**src/rtl/muldiv_pkg.sv**
```systemverilog
// Shared types and decode helpers for the iterative multiply/divide unit.
package muldiv_pkg;

  typedef enum logic [2:0] {
    MUL    = 3'b000,
    MULH   = 3'b001,
    MULHSU = 3'b010,
    MULHU  = 3'b011,
    DIV    = 3'b100,
    DIVU   = 3'b101,
    REM    = 3'b110,
    REMU   = 3'b111
  } muldiv_op_e;

  typedef enum logic [1:0] {
    IDLE = 2'b00,
    CALC = 2'b01,
    DONE = 2'b10
  } md_state_e;

  function automatic logic is_div(input muldiv_op_e op);
    return op inside {DIV, DIVU, REM, REMU};
  endfunction

  function automatic logic op1_signed(input muldiv_op_e op);
    return op inside {MUL, MULH, MULHSU, DIV, REM};
  endfunction

  function automatic logic op2_signed(input muldiv_op_e op);
    return op inside {MUL, MULH, DIV, REM};
  endfunction

endpackage

```
**src/rtl/muldiv_signfix.sv**
```systemverilog
// Conditional two's-complement negation of two independent values.
// Used before the iteration (absolute values) and after it (apply result signs).
module muldiv_signfix #(
  parameter int unsigned WA = 32,
  parameter int unsigned WB = 32
) (
  input  logic [WA-1:0] a,
  input  logic          neg_a,
  input  logic [WB-1:0] b,
  input  logic          neg_b,
  output logic [WA-1:0] y_a,
  output logic [WB-1:0] y_b
);

  assign y_a = neg_a ? ('0 - a) : a;
  assign y_b = neg_b ? ('0 - b) : b;

endmodule

```
**src/rtl/muldiv_unit.sv**
```systemverilog
// Multi-cycle RV32M multiply/divide unit: shift-add multiply and restoring
// divide on operand magnitudes, fixed WIDTH-cycle iteration, signs applied at the end.
module muldiv_unit
  import muldiv_pkg::*;
#(
  parameter int unsigned WIDTH = 32
) (
  input  logic             clk,
  input  logic             rst,
  input  logic             start,
  input  logic             flush,
  input  logic [2:0]       md_op,
  input  logic [WIDTH-1:0] md_op1,
  input  logic [WIDTH-1:0] md_op2,
  output logic             busy,
  output logic             done,
  output logic [WIDTH-1:0] md_out,
  output logic             div_zero
);

  localparam int unsigned CW = $clog2(WIDTH);
  localparam logic [CW-1:0] LAST = CW'(WIDTH - 1);

  md_state_e          state_q, state_d;
  muldiv_op_e         op_in, op_q;
  logic               accept;
  logic               sign1_in, sign2_in;
  logic [WIDTH-1:0]   mag1, mag2;
  logic               s1_q, s2_q;
  logic [CW-1:0]      cnt_q;
  logic [WIDTH-1:0]   m_q;
  logic [2*WIDTH-1:0] prod_q, prod_nxt;
  logic [WIDTH:0]     rem_q, rem_nxt;
  logic [WIDTH:0]     mul_sum;
  logic [WIDTH+1:0]   shifted, trial;
  logic [2*WIDTH-1:0] post_a_in, post_a;
  logic [WIDTH-1:0]   post_b;
  logic [WIDTH-1:0]   result;

  assign op_in    = muldiv_op_e'(md_op);
  assign sign1_in = op1_signed(op_in) & md_op1[WIDTH-1];
  assign sign2_in = op2_signed(op_in) & md_op2[WIDTH-1];
  assign accept   = start & ~flush & ((state_q == IDLE) | (state_q == DONE));
  assign busy     = (state_q == CALC);
  assign done     = (state_q == DONE);

  muldiv_signfix #(.WA(WIDTH), .WB(WIDTH)) u_pre (
    .a     (md_op1),
    .neg_a (sign1_in),
    .b     (md_op2),
    .neg_b (sign2_in),
    .y_a   (mag1),
    .y_b   (mag2)
  );

  // State register
  always_ff @(posedge clk or posedge rst) begin
    if (rst) state_q <= IDLE;
    else     state_q <= state_d;
  end

  // Next-state logic; flush overrides every transition
  always_comb begin
    state_d = state_q;
    unique case (state_q)
      IDLE:    if (start) state_d = CALC;
      CALC:    if (cnt_q == LAST) state_d = DONE;
      DONE:    state_d = start ? CALC : IDLE;
      default: state_d = IDLE;
    endcase
    if (flush) state_d = IDLE;
  end

  // One iteration: multiply shifts the multiplier out of prod_q[0] while the
  // upper half accumulates; divide shifts the dividend out of the low half and
  // the quotient bits in behind it.
  always_comb begin
    mul_sum  = {1'b0, prod_q[2*WIDTH-1:WIDTH]} + (prod_q[0] ? {1'b0, m_q} : '0);
    shifted  = {rem_q, prod_q[WIDTH-1]};
    trial    = shifted - {2'b00, m_q};
    prod_nxt = {mul_sum, prod_q[WIDTH-1:1]};
    rem_nxt  = rem_q;
    if (is_div(op_q)) begin
      prod_nxt = {prod_q[2*WIDTH-1:WIDTH], prod_q[WIDTH-2:0], ~trial[WIDTH+1]};
      rem_nxt  = trial[WIDTH+1] ? shifted[WIDTH:0] : trial[WIDTH:0];
    end
  end

  // Sign fix-up is fed from the final iteration's values so the result can be
  // registered on the same edge that enters DONE.
  assign post_a_in = is_div(op_q) ? {{WIDTH{1'b0}}, prod_nxt[WIDTH-1:0]} : prod_nxt;

  muldiv_signfix #(.WA(2*WIDTH), .WB(WIDTH)) u_post (
    .a     (post_a_in),
    .neg_a (s1_q ^ s2_q),
    .b     (rem_nxt[WIDTH-1:0]),
    .neg_b (s1_q),
    .y_a   (post_a),
    .y_b   (post_b)
  );

  // Result select; with a zero divisor the remainder iteration already leaves
  // |op1| in rem, so only the quotient needs forcing to all-ones.
  always_comb begin
    result = post_b;
    unique case (op_q)
      MUL:                result = post_a[WIDTH-1:0];
      MULH, MULHSU, MULHU: result = post_a[2*WIDTH-1:WIDTH];
      DIV, DIVU:          result = div_zero ? '1 : post_a[WIDTH-1:0];
      default:            result = post_b;
    endcase
  end

  // Operand latch on accept, iteration in CALC, result capture on the last step
  always_ff @(posedge clk or posedge rst) begin
    if (rst) begin
      op_q     <= MUL;
      s1_q     <= 1'b0;
      s2_q     <= 1'b0;
      m_q      <= '0;
      prod_q   <= '0;
      rem_q    <= '0;
      cnt_q    <= '0;
      md_out   <= '0;
      div_zero <= 1'b0;
    end else if (accept) begin
      op_q     <= op_in;
      s1_q     <= sign1_in;
      s2_q     <= sign2_in;
      m_q      <= is_div(op_in) ? mag2 : mag1;
      prod_q   <= {{WIDTH{1'b0}}, (is_div(op_in) ? mag1 : mag2)};
      rem_q    <= '0;
      cnt_q    <= '0;
      div_zero <= is_div(op_in) && (md_op2 == '0);
    end else if ((state_q == CALC) && !flush) begin
      prod_q <= prod_nxt;
      rem_q  <= rem_nxt;
      if (cnt_q == LAST) md_out <= result;
      else               cnt_q  <= cnt_q + 1'b1;
    end
  end

endmodule

```
**config.mk**
```make
export PLATFORM = asap7
export DESIGN_NAME = muldiv_unit
export DESIGN_NICKNAME = d
export VERILOG_FILES = /design/src/rtl/muldiv_pkg.sv /design/src/rtl/muldiv_signfix.sv /design/src/rtl/muldiv_unit.sv
export SDC_FILE = /design/constraint.sdc
export NUM_CORES = 1
export LEC_CHECK = 0
export ABC_AREA = 1
export ABC_CLOCK_PERIOD_IN_PS = 986
export BUFFER_PORTS_ARGS = -buffer_cell BUFx2_ASAP7_75t_R
export CORE_MARGIN = 1
export CORE_UTILIZATION = 40
export CORNER = WC
export CTS_CLUSTER_SIZE = 8
export DETAILED_ROUTE_END_ITERATION = 16
export PLACE_DENSITY = 0.64
export SLEW_MARGIN = 20
export SYNTH_ARGS = -nofsm -noshare
export SYNTH_HDL_FRONTEND = slang
export SYNTH_HIERARCHICAL = 1
export SYNTH_MINIMUM_KEEP_SIZE = 0
export SYNTH_SLANG_ARGS = --single-unit
```
**constraint.sdc**
```tcl
# times in ps, capacitances in fF
create_clock -name clk -period 986 [get_ports clk]
set_input_delay 147.9 -clock clk [delete_from_list [all_inputs] [get_ports clk]]
set_output_delay 147.9 -clock clk [all_outputs]
set_load 2 [all_outputs]
```
== Yosys cells after proc, flatten, opt, wreduce, memory -nomap -nowiden ==
Cells that the tools add are included.

* Flip-flop bits (word level): 174
* Input bits: 71
* Output and inout bits: 35
* Logic and storage cells: 90

* Add/subtract/negate cells: 7
* Eq/ne operators: 19
* Multiplexer cells: 25
* Bitwise logic cells: 9
* Reduce and logical (&&, ||, !) cells: 19

{| class="wikitable"
|+ Operators by type and width
! kind !! number
|-
| 64-bit 2-to-1 mux || 5
|-
| 32-bit 2-to-1 mux || 7
|-
| 33-bit 2-to-1 mux || 4
|-
| 32-bit case mux with 3 select lines || 1
|-
| 1-bit by 32-bit subtractor with 32-bit output, first input constant || 3
|-
| 1-bit by 64-bit subtractor with 64-bit output, first input constant || 1
|-
| 34-bit by 32-bit subtractor with 34-bit output || 1
|-
| 32-bit by 32-bit adder with 33-bit output || 1
|-
| 32-bit zero test || 1
|-
| 3-bit == test, second input constant || 8
|-
| 5-bit 2-to-1 mux || 3
|-
| 4-bit nonzero test || 3
|-
| 3-bit by 2-bit == test with 1-bit output, second input constant || 3
|-
| 3-bit by 1-bit == test with 1-bit output, second input constant || 2
|-
| 3-bit zero test || 2
|-
| 2-bit 2-to-1 mux || 3
|-
| 2-bit case mux with 3 select lines || 1
|-
| 2-bit AND reduction || 3
|-
| 5-bit by 1-bit adder with 5-bit output, second input constant || 1
|-
| 5-bit == test, second input constant || 1
|-
| 5-bit nonzero test || 1
|-
| 1-bit bitwise AND || 4
|-
| 2-bit nonzero test || 2
|-
| 3-bit by 2-bit != test with 1-bit output, second input constant || 1
|-
| other kinds (14) || 17
|}

== Depth between registers and ports, before layout ==
Gate-level depths: netlist of run 1.

* Word-level depth: 8
* Mapped depth: 26
* Depth with buffers taken out: 25

== Hierarchy ==
Netlist of run 1, hierarchy kept.

{| class="wikitable"
|+ By module, submodules not included
! module !! times used !! cells an instance !! area an instance (um2) !! sequential area each (um2)
|-
| muldiv_unit || 1 || 2075 || 236.983 || 65.960
|-
| muldiv_signfix (u_post) || 1 || 539 || 56.089 || 0.000
|-
| muldiv_signfix (u_pre) || 1 || 351 || 36.844 || 0.000
|}

== Worst setup path before layout of run 1 ==
No wires, ideal clock.

* Kind: reg2reg
* Start: reg prod_q[31]
* End: reg md_out[23]
* Library setup time: 12.6 ps
* Arrival time: 989.2 ps
* Required time: 973.4 ps
* Setup slack: -15.7 ps
* Cell stages (with the launch flop): 26
* Buffers on the path: 1
* Clock period less this slack: 1001.7 ps
* Cells stage by stage: DFFASRHQNx1 INVx1 NOR2x1 FAx1 INVx1 NOR2x1 OAI21x1 OAI21x1 AOI21x1 OAI21x1 NOR2x1 XOR2x2 BUFx6f NAND2x1 AOI21x1 INVx1 NOR2x2 NAND2x1 OAI21x1 NAND3x1 INVx1 NAND2x1 XOR2x2 OR3x1 OA211x2 AO22x1

* Elaborated cells on any way between the ends: 12
* Those cells by class: add/sub: 3; mux: 8; bitwise: 1

{| class="wikitable"
|+ RTL lines
! element !! RTL line !! source
|-
| from (decl) || muldiv_unit.sv:32 || <nowiki>logic [2*WIDTH-1:0] prod_q, prod_nxt;</nowiki>
|-
| from (signal assigned) || muldiv_unit.sv:131 || <nowiki>prod_q <= {{WIDTH{1'b0}}, (is_div(op_in) ? mag1 : mag2)};</nowiki>
|-
| from (signal assigned) || muldiv_unit.sv:136 || <nowiki>prod_q <= prod_nxt;</nowiki>
|-
| 34-bit by 32-bit subtractor with 34-bit output || muldiv_unit.sv:80 || <nowiki>trial = shifted - {2'b00, m_q};</nowiki>
|-
| 33-bit 2-to-1 mux (*) || muldiv_unit.sv:85 || <nowiki>rem_nxt = trial[WIDTH+1] ? shifted[WIDTH:0] : trial[WIDTH:0];</nowiki>
|-
| 33-bit 2-to-1 mux (*) || muldiv_unit.sv:83 || <nowiki>if (is_div(op_q)) begin</nowiki>
|-
| named net rem_nxt[0] || muldiv_unit.sv:33 || <nowiki>logic [WIDTH:0] rem_q, rem_nxt;</nowiki>
|-
| 1-bit by 32-bit subtractor with 32-bit output (*) || muldiv_signfix.sv:16 || <nowiki>assign y_b = neg_b ? ('0 - b) : b;</nowiki>
|-
| 32-bit 2-to-1 mux (*) || muldiv_signfix.sv:16 ||
|-
| named net post_b[23] || muldiv_unit.sv:37 || <nowiki>logic [WIDTH-1:0] post_b;</nowiki>
|-
| 32-bit case mux with 3 select lines (*) || muldiv_unit.sv:106 || <nowiki>unique case (op_q)</nowiki>
|-
| to (signal assigned) || muldiv_unit.sv:138 || <nowiki>if (cnt_q == LAST) md_out <= result;</nowiki>
|-
| to (decl) || muldiv_unit.sv:17 || <nowiki>output logic [WIDTH-1:0] md_out,</nowiki>
|}

Mark *: on every way through the listed nets, which the timed path passes. The rest lies on a longest branch. The select of a mux whose other input is x is not followed.
A chain may end at the register's enable or synchronous reset.

== Worst setup path in the final report of run 1 ==
* Start: reg prod_q[0]
* End: reg md_out[29]

* Cells in the longest elaborated chain, start to end: 7
* Elaborated cells on any way between the ends: 8
* Those cells by class: add/sub: 2; mux: 6

{| class="wikitable"
|+ RTL lines
! element !! RTL line !! source
|-
| 32-bit 2-to-1 mux || muldiv_unit.sv:78 || <nowiki>mul_sum = {1'b0, prod_q[2*WIDTH-1:WIDTH]} + (prod_q[0] ? {1'b0, m_q} : '0);</nowiki>
|-
| 32-bit by 32-bit adder with 33-bit output || muldiv_unit.sv:78 ||
|-
| 64-bit 2-to-1 mux || muldiv_unit.sv:83 ||
|-
| 64-bit 2-to-1 mux || muldiv_unit.sv:91 || <nowiki>assign post_a_in = is_div(op_q) ? {{WIDTH{1'b0}}, prod_nxt[WIDTH-1:0]} : prod_nxt;</nowiki>
|-
| named net post_a_in[50] || muldiv_unit.sv:36 || <nowiki>logic [2*WIDTH-1:0] post_a_in, post_a;</nowiki>
|-
| 1-bit by 64-bit subtractor with 64-bit output || muldiv_signfix.sv:15 || <nowiki>assign y_a = neg_a ? ('0 - a) : a;</nowiki>
|-
| 64-bit 2-to-1 mux || muldiv_signfix.sv:15 ||
|-
| named net post_a[61] || muldiv_unit.sv:36 ||
|-
| 32-bit case mux with 3 select lines || muldiv_unit.sv:106 ||
|}

The timed path passes the listed nets, and every way through them passes these cells.

==> results of run 1 <==
==> worst paths after layout <==
check                                  startpoint                      to  slack [ps]  depth (start not counted)
max in group asynchronous                     rst  prod_q[10]$_DFFE_PP0P_         700                          5
setup / recovery            prod_q[0]$_DFFE_PP0P_  md_out[29]$_DFFE_PP0P_          21                         23
min in group clk                         md_op[1]     op_q[1]$_DFFE_PP0P_          65                          2
hold / removal                                rst  state_q[1]$_DFFE_PP0P_          51                          2
hold reg to reg            prod_q[49]$_DFFE_PP0P_  prod_q[49]$_DFFE_PP0P_          83                          1
setup reg to reg            prod_q[0]$_DFFE_PP0P_  md_out[29]$_DFFE_PP0P_          21                         23
==> sequential cells by signal, indices dropped and copies added, names as in the netlist <==
name	cells
rem_q	33
s1_q	1
s2_q	1
m_q	32
div_zero	1
op_q	3
md_out	32
prod_q	64
state_q	2
cnt_q	5
==> repair_timing <==
item | 4_1_cts | 5_1_grt
setup buffers | 2 | 21
setup endpoints to repair | 2 | 22
gates resized for setup | 0 | 30
gates cloned | 0 | 2
pin swaps | 0 | 21
==> placed cells by master (no fill, tap or decap), types with 3 or more instances in the layout <==
| cell | count |
|---|---|
| CKINVDCx5p33 | 5 |
| OR4x1 | 5 |
| XNOR2x2 | 69 |
| OR3x1 | 72 |
| AO21x1 | 148 |
| BUFx5 | 7 |
| INVx1 | 399 |
| OAI21x1 | 207 |
| BUFx6f | 11 |
| AO221x1 | 33 |
| INVx3 | 3 |
| OAI22x1 | 7 |
| AND3x1 | 40 |
| BUFx10 | 5 |
| NAND2x2 | 9 |
| INVx8 | 3 |
| BUFx16f | 18 |
| OA21x2 | 51 |
| BUFx3 | 9 |
| OR5x1 | 5 |
| NOR3x1 | 13 |
| AO22x1 | 35 |
| NAND3x1 | 28 |
| XOR2x2 | 147 |
| INVx2 | 36 |
| DFFASRHQNx1 | 174 |
| AO32x1 | 13 |
| OR2x2 | 12 |
| INVx4 | 4 |
| NOR2x2 | 12 |
| NAND2x1 | 527 |
| OA211x2 | 93 |
| BUFx2 | 262 |
| TIEHIx1 | 174 |
| AND2x2 | 60 |
| NOR2x1 | 421 |
| AOI21x1 | 192 |
==> power groups by stage <==
| stage | registers (mW) | logic (mW) | clock network, mW |
|---|---|---|---|
| floorplan | 0.194 | 0.881 | 0 |
| CTS | 0.189 | 1.06 | 0.189 |
| finish | 0.189 | 1.08 | 0.187 |
| global placement | 0.191 | 1.05 | 0 |
| detailed placement | 0.191 | 1.05 | 0 |
| global route | 0.190 | 1.13 | 0.195 |
==> stage by stage <==
step	hold slack (ps)	setup slack (ps)	TNS (ps)	cells	util (%)
floorplan	79.6	0.279	0	3138	-
global placement	82.1	9.22	0	3532	43.3
detailed placement	82.6	1.67	0	3534	43.4
CTS	50.8	5.27	0	3568	44.4
global route	46.8	-7.29	-36.9	3593	44.8
finish	50.9	20.8	0	3593	44.8
==> critical path: cells and delay by family (launching register included) <==
| family | cells | cell delay [ps] |
|---|---|---|
| AO/OA/AOI/OAI | 8 | 278 |
| XOR/XNOR | 2 | 103 |
| buffers and inverters | 5 | 187 |
| flip-flops | 1 | 99 |
| AND/OR/NAND/NOR | 8 | 277 |
==> kinds of logic after synthesis <==
kind of cell	after synthesis	share of synthesized area [%]
and+or+nand+nor	1205	33.2
other	1	0.0133
buffers and inverters	579	9.17
adders and majority gates	4	0.203
AOI/OAI and AO/OA	785	26.8
DFF	174	20.0
xor gates and xnor gates	217	10.6
==> Yosys cell counts (2+ instances only) <==
library cell and number:
AO32x1 13, OR4x1 5, AND2x2 60, BUFx4 2, AO22x1 35, NAND2x2 8
NOR2x2 10, NAND2x1 528, BUFx4f 3, BUFx3 8, NOR3x1 13, AO21x1 149
AND3x1 40, XNOR2x2 69, OAI21x1 207, AO31x2 2, BUFx6f 5, XOR2x2 147
OAI22x1 7, OR3x1 72, OR5x1 5, BUFx2 120, OR2x2 12, INVx2 8
OA21x2 51, NOR2x1 423, DFFASRHQNx1 174, AOI21x1 192, FAx1 2, NAND3x1 28
INVx1 431, OA211x2 93, MAJx2 2, AO221x1 33
==> cell type report <==
| cell class | instances | area, sq um |
|---|---|---|
| Multi-Input combinational cell | 2211 | 234 |
| Fill cell | 4459 | 453 |
| Tap cell | 266 | 7.76 |
| Timing Repair Buffer | 296 | 23.9 |
| Inverter | 440 | 20.0 |
| Tie cell | 174 | 7.61 |
| Clock inverter | 14 | 3.08 |
| Clock buffer | 18 | 5.51 |
| Sequential cell | 174 | 66.0 |
==> per-layer routing <==
layer  up-vias  wire length (um)  global-route usage [%]
M7           -                 0                       0
M6           0                 0                       0
M5           0               248                    2.54
M4         128               939                    2.53
M3        1653              4390                    22.9
M2       14900              3700                    29.4
M1       10000                 -                       -
==> flow_summary.ini, run 1 <==
[worst_hold_path]
holdCritPathClass = in2async

[sta]
worstMarginPinSlew_ps = 268
fin_crit_ps = 965
finalCritPeriodShare_pct = 97.9
rsz0062_at_grt = yes
fmax_mhz = 1040
finalSetupViolCount = 0
slew_viol_final = 0
clock_skew_ps = 11.3
hold_viol = 0
slew_headroom_pct = 16.2

[pwr]
ir_drop_v = 0.00167
p_leak_nw = 3980
power.total_mw = 1.46
comb_power_share_pct = 74.2
clockPowerShare_pct = 12.8
swShare_pct = 50.3
internal_power_mw = 0.720
p_seq_share_pct = 12.9
power_density_mw_per_mm2 = 3970
switchingPower_mw = 0.734

[cells_and_area]
drive_gt1_share_pct = 24.9
diodes = 0
nets = 3387
area_growth_pct = 11.4
fin_area_sq_um = 368

[die]
dieArea_sq_um = 944
io_pins = 106
start_util_pct = 40.2
dieWidth_um = 30.7
die_h_um = 30.7
core_sq_um = 821
rows = 106

[yosys]
synthTopCellsByArea = DFFASRHQNx1, NAND2x1, NOR2x1, OAI21x1, XOR2x2
ys_warn_count = 34
avgSynthCellArea_sq_um = 0.111
yosysTopAreaCell = DFFASRHQNx1
ys_seq_area_share_pct = 20.0
synth_seq_cells = 174
synthesis.area_sq_um = 330
async_reset_ff_share_pct = 100
ys_dominant_reg_cell = DFFASRHQNx1
syn_inst = 2965
yosysTopAreaCellShare_pct = 20.0
netlist-cell-type-count = 42

[clocking]
cts.clk_slew.worst_paths_ps = 22
holdBufCountCts = 0
clk_latency_ps = 125
clockBufferDepth = 2
root_buffer = BUFx8
cts_buffers = 17
cts_tree = done
cts_max_level = 4
cts.sinks = 174

[detailed_routing]
drc = 0
ant_nets = 0
wl_per_cell_um = 2.58
drt_first_pass_iters = 5
via_per_inst = 7.44
drtIter0Drc = 583
wl_um = 9280
vias = 26700

[placed_design]
placed_area_sq_um = 356
gp_congestion = 0.649
dp_hpwl_um = 7710
port_buffers = 105

[setup_path]
crit_slowest_cell = DFFASRHQNx1
crit_type = reg2reg
cp_cell_sequence = BUFx6f, INVx2, BUFx6f, AND3x1, NOR2x1, BUFx2, AO21x1, AO21x1, AOI21x1, OAI21x1, XOR2x2, NAND2x1, INVx1, NOR2x1, NAND2x1, NOR2x1, NAND2x1, OAI21x1, NAND2x1, XOR2x2, AO21x1, AO21x1, AO22x1
critPathMaxFanout = 16
cp.arrival_ps = 1074
cp-start-kind = register
slowest_delay_ps = 99
crit_required_ps = 1095
end_kind = register

[global_routing]
grt_overflow_total = 0
grt_pass1_vias = 22600
grt_pass1_wl_um = 13400
grt.total_usage_pct = 11.8
grt_max_degree = 81

[run_status]
status = finished, final reports clean

[job]
max_cap_viol_count = 0
(Power assumes the default switching activity.)
==> inputs of run 2 (changes only) <==
--- a/config.mk
+++ b/config.mk
@@ -7,7 +7,7 @@
 export LEC_CHECK = 0
 export ABC_AREA = 1
 export ABC_CLOCK_PERIOD_IN_PS = 986
-export BUFFER_PORTS_ARGS = -buffer_cell BUFx2_ASAP7_75t_R
+export BUFFER_PORTS_ARGS = -buffer_cell BUFx4_ASAP7_75t_R
 export CORE_MARGIN = 1
 export CORE_UTILIZATION = 40
 export CORNER = WC
==> flow_summary.ini, run 2 (synthesized netlist as in run 1, its figures left out) <==
[cells_and_area]
top_register = prod_q
drive_gt1_share_pct = 25.7
num-fill-cells = 4508
diodes = 0
mostFrequentLayoutCells = NAND2x1, NOR2x1, INVx1
final_common_cell = NAND2x1
final_util_pct = 45.3
largest_reg_flops = 64
register_area_sq_um = 66.0
fin_area_sq_um = 372
area_growth_pct = 12.6
multi_input_area_sq_um = 234
nets = 3394
top_regs = prod_q: 64 flops, rem_q: 33 flops

[detailed_routing]
drtIter0Drc = 571
wl_per_cell_um = 2.59
wl_um = 9330
ant_nets = 0
drt_first_pass_iters = 4
vias = 26600
drc = 0
via_per_inst = 7.40

[placed_design]
dp_hpwl_um = 7720
gp_congestion = 0.649
pre_cts_slack_ps = -9.66
port_buffers = 105
placed_area_sq_um = 358

[clocking]
holdBufCountCts = 0
cts_buffers = 17
cts_max_level = 4
clockBufferDepth = 2
cts_tree = done
root_buffer = BUFx8
cts.clk_slew.worst_paths_ps = 24
cts.sinks = 174
clk_latency_ps = 124

[global_routing]
grt.total_usage_pct = 11.9
grt_max_degree = 81
grt_pass1_wl_um = 13500
grt_pass1_vias = 22700
grt_overflow_total = 0

[setup_path]
crit_required_ps = 1093
cp-start-kind = register
rr_endpoint = md_out[21]$_DFFE_PP0P_
critPathMaxFanout = 5
r2r-start = m_q[20]$_DFFE_PP0P_
end_kind = register
crit_type = reg2reg
reg2reg_slack_ps = 28
cp.arrival_ps = 1065
reg2reg_depth = 24

[pwr]
p_seq_share_pct = 12.9
clockPowerShare_pct = 12.9
p_leak_nw = 4140
internal_power_mw = 0.725
comb_power_share_pct = 74.1
power_density_mw_per_mm2 = 3960
ir_drop_v = 0.00177
swShare_pct = 50.4
switchingPower_mw = 0.741

[sta]
finalSetupViolCount = 0
finalCritPeriodShare_pct = 97.2
worstMarginPinSlew_ps = 234
slew_viol_final = 0
clock_skew_ps = 12.5
fmax_mhz = 1040
fin_hold_ws_ps = 73.4
slew_headroom_pct = 26.9
hold_viol = 0
setup_ws_ps = 28.1
fin_crit_ps = 958

[run_status]
status = finished, final reports clean

[die]
dieArea_sq_um = 944
die_h_um = 30.7
core_sq_um = 821
start_util_pct = 40.2
rows = 106
dieWidth_um = 30.7
io_pins = 106

[worst_hold_path]
worstHoldStart = md_op[0]
min_path_cells = 2
holdCritPathClass = in2reg
hold_end = op_q[0]$_DFFE_PP0P_

[job]
max_cap_viol_count = 0
## run 2: worst max-delay path by stage
stage | startpoint | endpoint | slack, ps | depth (start not counted)
finish | m_q[20]$_DFFE_PP0P_ | md_out[21]$_DFFE_PP0P_ | 28 | 24
global route | prod_q[31]$_DFFE_PP0P_ | md_out[21]$_DFFE_PP0P_ | -3 | 26
CTS | rem_q[24]$_DFFE_PP0P_ | md_out[27]$_DFFE_PP0P_ | 0.5 | 24
detailed placement | prod_q[0]$_DFFE_PP0P_ | md_out[29]$_DFFE_PP0P_ | -10 | 23
global placement | prod_q[0]$_DFFE_PP0P_ | md_out[29]$_DFFE_PP0P_ | -0.2 | 23
floorplan | prod_q[31]$_DFFE_PP0P_ | md_out[27]$_DFFE_PP0P_ | 0.3 | 24
## run 2: cell type report
class	instances	share of cell area [%]
inverters	440	5.42
multi-input cells	2211	63.1
flip-flops and latches	174	17.7
repair buffers	303	7.38
clock buffers	17	1.43
well taps	266	2.09
clock inverters	15	0.824
tie cells	174	2.05
## run 2: power by group through the flow
stage	combinational, mW	clock (mW)	sequential (mW)
after floorplan	0.881	0	0.194
after global placement	1.05	0	0.192
after CTS	1.05	0.191	0.190
final	1.09	0.190	0.190
after detailed placement	1.05	0	0.193
after global routing	1.13	0.197	0.192
## run 2: layer usage
metal | wire [um] | GRT usage, % | up-vias
M7 | 0 | 0 | -
M1 | - | - | 10100
M3 | 4540 | 23.6 | 1646
M2 | 3650 | 29.5 | 14800
M6 | 0 | 0 | 0
M5 | 182 | 2.09 | 0
M4 | 963 | 2.40 | 111
## run 2: stage by stage
step	total power [mW]	std cells	TNS [ps]
6_report	1.47	3600	0
5_1_grt	1.52	3600	-8.02
4_1_cts	1.43	3567	0
3_5_place_dp	1.24	3531	-21.6
3_3_place_gp	1.24	3531	-0.186
2_1_floorplan	1.07	3138	0
## run 2: worst max-delay path, cell delays in order (launching register included)
cell	delay, ps
DFFASRHQNx1	117
XOR2x2	75
INVx2	20
NAND2x2	25
NOR2x2	27
NAND2x2	26
NOR2x1	26
INVx1	19
OAI21x1	20
BUFx2	40
NOR3x1	25
NOR2x2	38
BUFx6f	40
AOI21x1	21
AOI21x1	28
INVx2	26
NOR2x2	27
NAND2x2	29
OAI21x1	32
BUFx3	48
NAND3x1	34
XOR2x2	48
OR3x1	44
OA211x2	56
AO22x1	42
## run 2: repair_timing
action | CTS | global route
pin swaps | 0 | 33
setup buffers | 4 | 29
resized for setup | 0 | 62
endpoints found under the setup margin | 12 | 21
cloned | 0 | 2
==> inputs of run 3 (changes only) <==
--- a/config.mk
+++ b/config.mk
@@ -11,6 +11,7 @@
 export CORE_MARGIN = 1
 export CORE_UTILIZATION = 40
 export CORNER = WC
+export CTS_BUF_LIST = BUFx4_ASAP7_75t_R
 export CTS_CLUSTER_SIZE = 8
 export DETAILED_ROUTE_END_ITERATION = 16
 export PLACE_DENSITY = 0.64
==> flow_summary.ini, run 3 (synthesized netlist as in run 1, its figures left out) <==
[run_status]
status = finished, final reports clean

[clocking]
clockBufferDepth = 2
cts_max_level = 4
cts.clk_slew.worst_paths_ps = 55
cts.sinks = 174
cts_tree = done
clk_latency_ps = 136
root_buffer = BUFx4
cts_buffers = 17
holdBufCountCts = 0

[sta]
finalSetupViolCount = 0
clock_skew_ps = 13.6
worstMarginPinSlew_ps = 235
fmax_mhz = 1040
slew_headroom_pct = 26.5
rsz0062_at_grt = yes
slew_viol_final = 0
fin_crit_ps = 961
finalCritPeriodShare_pct = 97.5
hold_viol = 0

[die]
core_sq_um = 821
io_pins = 106
dieArea_sq_um = 944
start_util_pct = 40.2
die_h_um = 30.7
rows = 106
dieWidth_um = 30.7

[setup_path]
crit_type = reg2reg
cp.arrival_ps = 1089
cp-start-kind = register
critPathMaxFanout = 5
crit_required_ps = 1114
end_kind = register

[cells_and_area]
top_register = prod_q
register_area_sq_um = 66.0
nets = 3399
area_growth_pct = 11.7
largest_reg_flops = 64
top_regs = prod_q: 64 flops, rem_q: 33 flops
final_common_cell = NAND2x1
num-fill-cells = 4530
drive_gt1_share_pct = 25.7
mostFrequentLayoutCells = NAND2x1, NOR2x1, INVx1
fin_cells = 3605
diodes = 0
multi_input_area_sq_um = 234

[job]
max_cap_viol_count = 0

[detailed_routing]
wl_per_cell_um = 2.59
ant_nets = 0
drc = 0
route.layer.m2.wl_um = 3670
via_per_inst = 7.38
vias = 26600
drt_first_pass_iters = 4
wl_m4_um = 946
wl_um = 9340
top_layer_used = M6
wl_m3_um = 4510
drtIter0Drc = 685

[global_routing]
grt_pass1_vias = 22700
grt_pass1_wl_um = 13500
grt_max_degree = 81
grt_overflow_total = 0
grt.total_usage_pct = 11.8

[placed_design]
port_buffers = 105
dp_hpwl_um = 7720
dp_cells = 3531
gp_congestion = 0.649

[pwr]
comb_power_share_pct = 78.4
p_seq_share_pct = 13.5
internal_power_mw = 0.661
swShare_pct = 52.4
power.total_mw = 1.40
clockPowerShare_pct = 8.1
p_leak_nw = 4050
ir_drop_v = 0.00174
power_density_mw_per_mm2 = 3790
switchingPower_mw = 0.733

[worst_hold_path]
holdCritPathClass = in2reg
## run 3: cell types whose count changed in the layout (fill, tap and decap cells not counted)
cell,delta
INVx1,+3
BUFx3,+7
NAND2x2,+1
BUFx16f,-16
BUFx4f,-2
NOR2x2,-1
NAND2x1,-1
INVx2,-3
NOR2x1,+1
BUFx8,-1
BUFx4,+17
## run 3: worst max-delay path, cell delays in order, from the launching register on
cell,delay [ps]
DFFASRHQNx1,127
XOR2x2,75
INVx2,21
NAND2x2,28
NOR2x2,27
NAND2x2,26
NOR2x1,26
INVx1,19
OAI21x1,20
BUFx2,40
NOR3x1,25
NOR2x2,36
BUFx6f,40
AOI21x1,21
AOI21x1,28
INVx2,26
NOR2x2,27
NAND2x2,29
OAI21x1,32
BUFx3,48
NAND3x1,34
XOR2x2,49
OR3x1,44
OA211x2,56
AO22x1,42
## run 3: per-stage QoR
step | hold WS [ps] | setup slack, ps | utilization (%) | area (sq um) | TNS (ps)
after floorplan | 79.6 | 0.279 | - | 338 | 0
after global placement | 83.3 | -0.186 | 43.7 | 358 | -0.186
after detailed placement | 83.3 | -9.66 | 43.7 | 358 | -21.6
after CTS | 41.6 | 5.58 | 44.3 | 363 | 0
after global routing | 32.7 | -4.27 | 44.9 | 368 | -9.33
final | 50.7 | 24.6 | 44.9 | 368 | 0
## run 3: final timing paths
check                      depth (start not counted)  slack (ps)                     end                   start
max                                               24          25  md_out[21]$_DFFE_PP0P_     m_q[20]$_DFFE_PP0P_
min                                                2          51     op_q[0]$_DFFE_PP0P_                md_op[0]
max reg2reg                                       24          25  md_out[21]$_DFFE_PP0P_     m_q[20]$_DFFE_PP0P_
min reg2reg                                        1          82  prod_q[49]$_DFFE_PP0P_  prod_q[49]$_DFFE_PP0P_
max in group asynchronous                          3         714  md_out[10]$_DFFE_PP0P_                     rst
min in group asynchronous                          2          55  prod_q[53]$_DFFE_PP0P_                     rst
## run 3: power by group through the flow
stage / Sequential [mW] / Clock [mW] / Combinational, mW
global route: 0.191 / 0.119 / 1.14
finish: 0.189 / 0.113 / 1.10
CTS: 0.188 / 0.114 / 1.05
global placement: 0.192 / 0 / 1.05
detailed placement: 0.193 / 0 / 1.05
floorplan: 0.194 / 0 / 0.881
## run 3: layout make-up
| cell class | count | area share, % |
|---|---|---|
| clock buffers | 17 | 0.471 |
| clock inverters | 15 | 0.831 |
| inverters | 440 | 5.46 |
| multi-input cells | 2211 | 63.6 |
| flip-flops and latches | 174 | 17.9 |
| well taps | 266 | 2.11 |
| tie cells | 174 | 2.07 |
| repair buffers | 308 | 7.55 |
## run 3: layer usage
layer,up-vias,track usage (%)
M1,10100,-
M5,4,2.00
M3,1602,23.6
M6,0,0
M2,14800,29.4
M7,-,0
M4,117,2.61
## run 3: repair_timing
action	in CTS	in global routing
pin swaps	0	40
setup buffers	5	33
gates resized for setup	0	61
gates cloned	0	2
hold endpoints to repair	0	0
setup endpoints to repair	14	20
